$ cat src/rtl/seq_shifter.sv
// -----------------------------------------------------------------------------
// seq_shifter
//
// Multi-cycle shifter for the ALU shift path. Instead of a full barrel
// shifter, the operand is shifted by at most STEP bits per clock until the
// requested amount has been consumed. A start/busy/done handshake lets the
// control unit stall while the shift completes.
//
// Parameters:
//   WIDTH  operand/result width (power of two, >= 8)
//   STEP   maximum bits shifted per clock (power of two, 1..WIDTH)
//   CNT_W  width of the remaining-count register (derived, not overridable)
//
// Ports:
//   clk      rising-edge clock
//   rst      synchronous active-high reset
//   start    request; accepted on an edge where busy=0 (IDLE or DONE)
//   mode     00 SLL, 01 SRL, 10 SRA, 11 ROR (or SRL, see below)
//   data_in  operand, sampled on the accept edge
//   shamt    unsigned shift amount, sampled on the accept edge
//   busy     high while a shift is in progress
//   done     one-cycle pulse, result valid
//   result   shifted value, held until the next accept or reset
//
// Build option:
//   SEQ_SHIFTER_ROTATE_EN  when defined, mode 11 is rotate-right. When
//                          undefined, the rotate path is not built and
//                          mode 11 behaves exactly like SRL.
// -----------------------------------------------------------------------------
module seq_shifter #(
  parameter  int WIDTH = 32,
  parameter  int STEP  = 4,
  localparam int CNT_W = $clog2(WIDTH) + 1
) (
  input  logic             clk,
  input  logic             rst,
  input  logic             start,
  input  logic [1:0]       mode,
  input  logic [WIDTH-1:0] data_in,
  input  logic [31:0]      shamt,
  output logic             busy,
  output logic             done,
  output logic [WIDTH-1:0] result
);

  localparam int SH_W = $clog2(WIDTH);

  localparam logic [1:0] M_SLL = 2'b00;
  localparam logic [1:0] M_SRL = 2'b01;
  localparam logic [1:0] M_SRA = 2'b10;
`ifdef SEQ_SHIFTER_ROTATE_EN
  localparam logic [1:0] M_ROR = 2'b11;
`endif

  localparam logic [CNT_W-1:0] WIDTH_C   = CNT_W'(WIDTH);
  localparam logic [CNT_W-1:0] SRA_MAX_C = CNT_W'(WIDTH - 1);
  localparam logic [CNT_W-1:0] STEP_C    = CNT_W'(STEP);

  typedef enum logic [1:0] {
    IDLE  = 2'b00,
    SHIFT = 2'b01,
    DONE  = 2'b10
  } state_t;

  state_t           state;
  state_t           state_next;
  logic [1:0]       op;
  logic [1:0]       op_next;
  logic [CNT_W-1:0] rem;
  logic [CNT_W-1:0] rem_next;
  logic [CNT_W-1:0] step_k;
  logic [CNT_W-1:0] amount;
  logic [WIDTH-1:0] result_next;

  // Saturate the 32-bit request to the amount that actually changes the
  // operand. All shamt bits take part in the comparison, so huge amounts
  // clamp instead of wrapping. Shifting right arithmetically by WIDTH-1
  // already yields pure sign bits, so SRA stops there.
  function automatic logic [CNT_W-1:0] eff_amount(input logic [1:0]  m,
                                                  input logic [31:0] s);
    logic [CNT_W-1:0] n;
    n = '0;
    case (m)
      M_SRA:   n = (s >= 32'(WIDTH - 1)) ? SRA_MAX_C : s[CNT_W-1:0];
`ifdef SEQ_SHIFTER_ROTATE_EN
      M_ROR:   n = {1'b0, s[SH_W-1:0]};
`endif
      default: n = (s >= 32'(WIDTH)) ? WIDTH_C : s[CNT_W-1:0];
    endcase
    return n;
  endfunction

  // Without the rotate option mode 11 is folded into SRL at accept time so
  // the per-step datapath never sees it.
  function automatic logic [1:0] decode_mode(input logic [1:0] m);
`ifdef SEQ_SHIFTER_ROTATE_EN
    return m;
`else
    return (m == 2'b11) ? M_SRL : m;
`endif
  endfunction

  // One partial shift by k (0 < k <= STEP). k never exceeds the remaining
  // amount, so for ROR it stays below WIDTH and WIDTH-k is a legal shift.
  function automatic logic [WIDTH-1:0] shift_step(input logic [1:0]       m,
                                                  input logic [WIDTH-1:0] v,
                                                  input logic [CNT_W-1:0] k);
    logic signed [WIDTH-1:0] sv;
    logic        [WIDTH-1:0] r;
    sv = $signed(v);
    r  = v;
    case (m)
      M_SLL:   r = v << k;
      M_SRA:   r = $unsigned(sv >>> k);
`ifdef SEQ_SHIFTER_ROTATE_EN
      M_ROR:   r = (v >> k) | (v << (WIDTH_C - k));
`endif
      default: r = v >> k;
    endcase
    return r;
  endfunction

  // State and datapath registers. The result register is cleared on reset so
  // it never carries X into the ALU.
  always_ff @(posedge clk) begin
    if (rst) begin
      state  <= IDLE;
      op     <= M_SLL;
      rem    <= '0;
      result <= '0;
    end else begin
      state  <= state_next;
      op     <= op_next;
      rem    <= rem_next;
      result <= result_next;
    end
  end

  // Next-state and datapath update.
  always_comb begin
    state_next  = state;
    op_next     = op;
    rem_next    = rem;
    result_next = result;
    amount      = eff_amount(mode, shamt);
    step_k      = (rem > STEP_C) ? STEP_C : rem;

    case (state)
      IDLE, DONE: begin
        if (start) begin
          result_next = data_in;
          op_next     = decode_mode(mode);
          rem_next    = amount;
          state_next  = (amount != '0) ? SHIFT : DONE;
        end else begin
          state_next  = IDLE;
        end
      end
      SHIFT: begin
        result_next = shift_step(op, result, step_k);
        rem_next    = rem - step_k;
        state_next  = (rem == step_k) ? DONE : SHIFT;
      end
      default: begin
        state_next  = IDLE;
      end
    endcase
  end

  assign busy = (state == SHIFT);
  assign done = (state == DONE);

endmodule

$ cat config.mk
export PLATFORM = ihp-sg13g2
export DESIGN_NAME = seq_shifter
export DESIGN_NICKNAME = d
export VERILOG_FILES = /design/src/rtl/seq_shifter.sv
export SDC_FILE = /design/constraint.sdc
export NUM_CORES = 1
export LEC_CHECK = 0
export BUFFER_PORTS_ARGS = -buffer_cell sg13g2_buf_2
export CAP_MARGIN = 20
export CORE_MARGIN = 20
export CORE_UTILIZATION = 45
export CTS_CLUSTER_DIAMETER = 80
export CTS_CLUSTER_SIZE = 5
export DETAILED_ROUTE_END_ITERATION = 8
export GPL_ROUTABILITY_DRIVEN = 0
export PLACE_DENSITY = 0.66
export SLEW_MARGIN = 10
export SYNTH_ARGS = -nofsm -noshare
export SYNTH_HDL_FRONTEND = slang
export SYNTH_SLANG_ARGS = --single-unit
$ cat constraint.sdc
create_clock -name clk -period 1.5 [get_ports clk]
set_input_delay 0.3 -clock clk [delete_from_list [all_inputs] [get_ports clk]]
set_output_delay 0.3 -clock clk [all_outputs]
set_load 0.01 [all_outputs]
==> impl_metrics.env, run 1 <==
export IMPL_synth_simple_area_share_pct=23.9
export IMPL_grt_setup_unrepaired="false"
export IMPL_vdd_ir_drop_worst_mv=10.0
export IMPL_static_leakage_power_nw=560
export IMPL_synth_area_top_cells="dfrbpq_1 (23%), mux2_1 (11%), mux4_1 (8.2%), o21ai_1 (7.6%), a21oi_1 (6.1%)"
export IMPL_cp_max_fo=6
export IMPL_area_delta_synth_final_pct=20.3
export IMPL_path_buf_inv=2
export IMPL_first_pass_iters=4
export IMPL_power_share_switching_pct=31.3
export IMPL_relSlewSlack_pct=87.5
export IMPL_core_area_sq_um=18900
export IMPL_synth_area_per_cell_sq_um=13.5
export IMPL_yosysWarnings=1
export IMPL_clock_sinks=42
export IMPL_die_area_sq_um=32300
export IMPL_number_of_antenna_violations_at_the_first_check_in_global_routing=0
export IMPL_worst_path_largest_cell_delay_ns=0.29
export IMPL_synth_compound_area_share_pct=21.9
export IMPL_min_period_over_period_pct=96.6
export IMPL_finalMaxSlewViolations=0
export IMPL_cpLargestDelayFamily="compound AO/OA/AOI/OAI gates"
export IMPL_run_status="complete, no violations"
export IMPL_post_synth_inst_count=650
export IMPL_synth_seq_cells=42
export IMPL_yosysTopAreaCell="dfrbpq_1"
export IMPL_combinational_family_with_the_most_area_after_synthesis="simple AND/OR/NAND/NOR gates"
export IMPL_vias=5934
export IMPL_yosys_area_top_type_share_pct=23.4
export IMPL_vias_per_instance=6.84
export IMPL_routed_length_per_instance_microns=30.4
export IMPL_ctsRootBufferMaster="buf_8"
export IMPL_cts_hold_buffers=0
export IMPL_timing_fmax_ghz=0.690
export IMPL_maximum_clock_path_buffer_count=2
export IMPL_die_y_microns=180
export IMPL_synth_cell_type_count=33
export IMPL_share_seq_of_total_power_pct=44.8
export IMPL_hold_path_class="input port to register"
export IMPL_cts_made_buffers=9
export IMPL_max_cap_violations=0
export IMPL_gr_usage_all_layers_pct=11.1
export IMPL_floorplan_initialDensity_pct=46.4
export IMPL_clock_latency_ns=0.18
export IMPL_cts_reportedPaths_clkPinSlew_ns=0.03
export IMPL_tritoncts="built"
export IMPL_number_of_max_fanout_violations_in_the_final_report=0
export IMPL_synth_xor_xnor_area_share_pct=0
export IMPL_final_layout_size_suffix_gt1_share_pct=17.6
export IMPL_worstSetupStartpointType="register"
export IMPL_crit_path_cell_trace="or4_1 > buf_1 > buf_1 > o21ai_1 > o21ai_1 > a221oi_1 > nor4_1"
export IMPL_worstPathArrival_ns=1.51
export IMPL_number_of_well_taps=0
export IMPL_detail_route_wirelength_mm=26.4
export IMPL_pin_count=103
export IMPL_p_total_mw=3.93
export IMPL_register_area_sq_um=2060
export IMPL_powerDensity_nw_per_um2=371
export IMPL_worst_setup_path_end_kind="register"
export IMPL_first_global_vias=5841
export IMPL_grt_remaining_overflow=0
export IMPL_power_report_internal_total_mw=2.70
export IMPL_maximum_number_of_pins_on_one_net_before_global_route_repair=9
export IMPL_multiInputGateArea_sq_um=5720
export IMPL_worstPathRequired_ns=1.56
export IMPL_muxShareOfSynthArea_pct=19.0
export IMPL_synth_top_flop_cell="dfrbpq_1"
export IMPL_portion_of_total_power_attributed_to_combinational_logic_pct=34.9
export IMPL_postRouteAntennaNets=0
export IMPL_fp_row_count=36
export IMPL_power_switching_mw=1.23
export IMPL_diodes=0
export IMPL_buffer_ports_inserted=102
export IMPL_rr_startpoint="rem[3]$_SDFFE_PP0P_"
export IMPL_filler_cell_count=1152
export IMPL_timing_final_setup_violations=0
export IMPL_design_final_nets=933
export IMPL_timing_setup_critical_path_class="register to register"
export IMPL_critical_path_slowest_cell="or4_1"
export IMPL_drc_errors=0
export IMPL_dpl_hpwl_mm=21.2
export IMPL_synth_area_sq_um=8800
export IMPL_layout_min_cycle_time_ns=1.45
export IMPL_die_width_microns=180
export IMPL_placed_cells_incl_taps=843
export IMPL_setup_worst_path_start="rem[3]$_SDFFE_PP0P_"
export IMPL_grt_first_pass_wirelength_mm=40.2
export IMPL_drt_initial_drc_count=455
export IMPL_hold_viol_final=0
export IMPL_power_frac_clock_pct=20.3
export IMPL_ys_seq_area_share_pct=23.4
export IMPL_min_from="mode[0]"
export IMPL_worst_slew_pin_slew_ns=0.314
export IMPL_worst_clock_skew_ns=0.00454
export IMPL_final_cell_count_no_fill=868
export IMPL_h_tree_depth=3
final cells by class:
class | instances | area share (%)
multi-input cells | 498 | 54.1
repair buffers | 250 | 20.2
flip-flops and latches | 42 | 19.5
tie cells | 42 | 2.88
clock buffers | 9 | 2.01
inverters | 21 | 1.08
clock inverters | 6 | 0.309
through the flow:
| step | setup TNS (ns) | setup WS [ns] | area [sq um] | util (%) | hold slack (ns) |
|---|---|---|---|---|---|
| 2_1_floorplan | 0 | 0.256 | 9090 | - | 0.323 |
| 3_3_place_gp | 0 | 0.0963 | 10200 | 54.0 | 0.335 |
| 3_5_place_dp | -0.00850 | -0.00850 | 10200 | 54.0 | 0.346 |
| 4_1_cts | 0 | 0.0186 | 10500 | 55.3 | 0.294 |
| 5_1_grt | 0 | 0.00884 | 10600 | 55.8 | 0.287 |
| 6_report | 0 | 0.0513 | 10600 | 55.8 | 0.305 |
Yosys cell counts (20+ instances only):
cell type   n
a221oi_1   32
a21oi_1    59
mux2_1     52
buf_2      20
inv_1      21
nand3_1    38
dfrbpq_1   42
nor2_1     33
buf_1      48
o21ai_1    74
nand2_1    68
metal layers:
metal | part of all wire (%) | track usage (%) | wire length (microns)
Metal2 | 46 | 26.5 | 12200
Metal3 | 46 | 18.1 | 12100
Metal4 | 7.5 | 0.581 | 1990
Metal5 | 0.37 | 0 | 97
sequential cells by signal, summed over array words and instances, names as in the netlist:
register / cells
op: 2
rem: 6
state: 2
result: 32
final timing paths:
kind	slack [ns]	endpoint	cells past startpoint
setup reg to reg	0.05	result[27]$_SDFFE_PP0P_	7
setup / recovery	0.05	result[27]$_SDFFE_PP0P_	7
hold / removal	0.31	op[0]$_SDFFE_PP0P_	3
hold reg to reg	0.34	rem[4]$_SDFFE_PP0P_	2
what timing repair did:
action,CTS,global route
endpoints found under the setup margin,1,16
setup buffers,0,10
pin swaps,0,8
gates resized for setup,1,8
logic make-up (layout without fill, tap and decap cells):
logic type | count (synthesis) | in the layout
and+or+nand+nor | 239 | 239
AOI/OAI and AO/OA | 188 | 188
buffers and inverters | 109 | 286
muxes | 71 | 71
DFF | 42 | 42
other | 1 | 42
power by group through the flow:
stage                     logic, mW  clock network [mW]  registers [mW]
final                          1.37               0.798            1.76
after global routing           1.48               0.865            1.77
after CTS                      1.31               0.811            1.76
after detailed placement       1.31                   0            1.77
after global placement         1.28                   0            1.77
after floorplan               0.935                   0            1.72
layout by cell type (no fill, tap or decap):
| cell | synthesis | layout |
|---|---|---|
| nor4_2 | 1 | 1 |
| a21o_1 | 4 | 4 |
| buf_4 | 12 | 6 |
| nand3_1 | 38 | 38 |
| or3_1 | 2 | 2 |
| tiehi | 1 | 42 |
| buf_1 | 48 | 116 |
| a22oi_1 | 19 | 19 |
| dfrbpq_2 | 0 | 1 |
| nand2_1 | 68 | 67 |
| nor4_1 | 12 | 12 |
| or2_1 | 3 | 3 |
| or4_1 | 2 | 2 |
| nand2_2 | 1 | 2 |
| nor3_2 | 1 | 3 |
| nor3_1 | 15 | 13 |
| buf_8 | 7 | 12 |
| mux4_1 | 19 | 19 |
| nand2b_1 | 16 | 16 |
| nor2_2 | 3 | 3 |
| inv_1 | 21 | 27 |
| o21ai_1 | 74 | 74 |
| a21oi_1 | 59 | 59 |
| nand4_1 | 12 | 12 |
| dfrbpq_1 | 42 | 41 |
| nor2b_1 | 7 | 7 |
| buf_2 | 20 | 125 |
| and4_1 | 4 | 4 |
| and2_1 | 18 | 18 |
| nor2_1 | 33 | 33 |
| a221oi_1 | 32 | 32 |
| mux2_1 | 52 | 52 |
| and3_1 | 3 | 3 |
tightest hold or removal path: stages:
cell and delay, ns:
buf_2 0.06, nand2_1 0.03, a21oi_1 0.05
Power figures use the tool's default switching activity.
==> inputs of run 2 (changes only) <==
- clock period: 1.5 -> 1.8 ns (I/O delays scaled with it)
==> run 2 against run 1 <==
- total power down 18%
- via count shrank 3.5%
- worst hold slack gained 0.027 ns
- sequential power is 17% lower
- clock skew fell by 0.0013 ns
- die area unchanged
- first-iteration DRC count increased by 16%
- non-clock buffer count decreased by 24
- register-to-register slack improved by 0.16 ns
==> impl_metrics.env, run 2 (synthesis results as in run 1) <==
export IMPL_worst_path_largest_cell_delay_ns=0.33
export IMPL_dpl_hpwl_mm=20.8
export IMPL_placed_cells_incl_taps=829
export IMPL_p_total_mw=3.22
export IMPL_min_period_over_period_pct=88.2
export IMPL_run_status="complete, no violations"
export IMPL_number_of_max_fanout_violations_in_the_final_report=0
export IMPL_tritoncts="built"
export IMPL_setup_total_negative_slack_ns=0
export IMPL_h_tree_depth=3
export IMPL_worst_setup_path_end_kind="register"
export IMPL_cts_reportedPaths_clkPinSlew_ns=0.03
export IMPL_globalRoutemetal4Util_pct=0.439
export IMPL_pnr_worst_setup_slack_ns=0.213
export IMPL_worstSetupStartpointType="register"
export IMPL_postCtsResizedCells=0
export IMPL_multiInputGateArea_sq_um=5700
export IMPL_relSlewSlack_pct=86.8
export IMPL_floorplan_initialDensity_pct=46.4
export IMPL_worstPathRequired_ns=1.85
export IMPL_first_pass_iters=5
export IMPL_detail_route_wirelength_mm=25.8
export IMPL_ctsRootBufferMaster="buf_8"
export IMPL_timing_critical_path_mode_cell="buf_1"
export IMPL_worst_clock_skew_ns=0.00323
export IMPL_die_area_sq_um=32300
export IMPL_vias=5727
export IMPL_grt_remaining_overflow=0
export IMPL_timing_setup_critical_path_class="register to register"
export IMPL_area_delta_synth_final_pct=17.8
export IMPL_layout_min_cycle_time_ns=1.59
export IMPL_number_of_well_taps=0
export IMPL_diodes=0
export IMPL_powerDensity_nw_per_um2=310
export IMPL_first_global_vias=5492
export IMPL_critical_path_slowest_cell="or4_1"
export IMPL_metal3_usage_pct=17.4
export IMPL_drt_initial_drc_count=527
export IMPL_gr_usage_all_layers_pct=10.7
export IMPL_timing_fmax_ghz=0.630
export IMPL_fp_row_count=36
export IMPL_core_area_sq_um=18900
export IMPL_reg_largest_list="result (32), rem (6)"
export IMPL_mostFrequentLayoutCells="buf_2 (111), buf_1 (107), o21ai_1 (74), nand2_1 (68), a21oi_1 (59)"
export IMPL_static_leakage_power_nw=576
export IMPL_filler_cell_count=1148
export IMPL_die_y_microns=180
export IMPL_register_area_sq_um=2060
export IMPL_grt_setup_unrepaired="false"
export IMPL_number_of_antenna_violations_at_the_first_check_in_global_routing=0
export IMPL_vias_per_instance=6.79
export IMPL_die_width_microns=180
export IMPL_worst_slew_pin_slew_ns=0.332
export IMPL_cts_hold_buffers=0
export IMPL_drc_errors=0
export IMPL_timing_final_setup_violations=0
export IMPL_busiest_layer="Metal2"
export IMPL_hold_viol_final=0
export IMPL_routed_length_per_instance_microns=30.5
export IMPL_finish_instance_area_sq_um=10400
export IMPL_maximum_number_of_pins_on_one_net_before_global_route_repair=9
export IMPL_clock_sinks=42
export IMPL_vdd_ir_drop_worst_mv=5.74
export IMPL_maximum_clock_path_buffer_count=2
export IMPL_layout_commonest_cell="buf_2"
export IMPL_pin_count=103
export IMPL_crit_path_cell_trace="or4_1 > nor2_1 > buf_1 > buf_1 > a221oi_1 > o21ai_1 > a21oi_1"
export IMPL_worstPathArrival_ns=1.64
export IMPL_cp_max_fo=8
export IMPL_final_cell_count_no_fill=844
export IMPL_finalMaxSlewViolations=0
export IMPL_grt_first_pass_wirelength_mm=39.0
export IMPL_largest_reg_flops=32
export IMPL_cts_made_buffers=9
export IMPL_design_final_nets=909
export IMPL_hold_path_class="register to register"
export IMPL_postRouteAntennaNets=0
export IMPL_placed_cell_area_sq_um=10100
export IMPL_buffer_ports_inserted=102
export IMPL_final_layout_size_suffix_gt1_share_pct=15.9
export IMPL_clock_latency_ns=0.18
export IMPL_max_cap_violations=0
export IMPL_dpl_worst_slack_ns=0.245
export IMPL_cts_setup_buffers=0
export IMPL_top_register="result"
export IMPL_metal2_usage_pct=26.0
run 2: cell count changes in the layout (fill, tap and decap cells not counted), sizes merged:
cell | before | now
buf | 259 | 235
run 2: area by class of cell:
class,count,share of cell area [%]
Multi-Input combinational cell,498,55.0
Sequential cell,42,19.9
Timing Repair Buffer,226,18.7
Tie cell,42,2.94
Clock buffer,9,2.05
Inverter,21,1.10
Clock inverter,6,0.315
run 2: critical path: cells and delay by family, from the launching register on:
| kind | cells | cell delay, ns |
|---|---|---|
| AND/OR/NAND/NOR | 2 | 0.43 |
| buffers and inverters | 2 | 0.40 |
| AO/OA/AOI/OAI | 3 | 0.39 |
| flip-flops | 1 | 0.24 |
run 2: metrics by stage:
stage / utilization (%) / hold WS (ns)
final: 54.7 / 0.332
after global routing: 54.7 / 0.341
after global placement: 53.4 / 0.321
after CTS: 54.7 / 0.334
after detailed placement: 53.4 / 0.320
after floorplan: - / 0.323
run 2: path summary, 6_finish.rpt:
| path | slack, ns | depth (start not counted) | to | from |
|---|---|---|---|---|
| max | 0.21 | 7 | result[3]$_SDFFE_PP0P_ | rem[2]$_SDFFE_PP0P_ |
| min | 0.33 | 2 | result[30]$_SDFFE_PP0P_ | result[30]$_SDFFE_PP0P_ |
| max reg2reg | 0.21 | 7 | result[3]$_SDFFE_PP0P_ | rem[2]$_SDFFE_PP0P_ |
| min reg2reg | 0.33 | 2 | result[30]$_SDFFE_PP0P_ | result[30]$_SDFFE_PP0P_ |
run 2: layer usage:
| layer | part of all wire [%] | wire, microns | vias up |
|---|---|---|---|
| Metal1 | - | - | 2769 |
| Metal2 | 45 | 11700 | 2619 |
| Metal3 | 47 | 12000 | 328 |
| Metal4 | 7.6 | 1950 | 11 |
| Metal5 | 0.35 | 89 | - |
run 2: where the power goes:
group	switching [mW]	internal [mW]
Clock	0.282	0.378
Combinational	0.634	0.464
Sequential	0.0801	1.38
Total	0.996	2.22
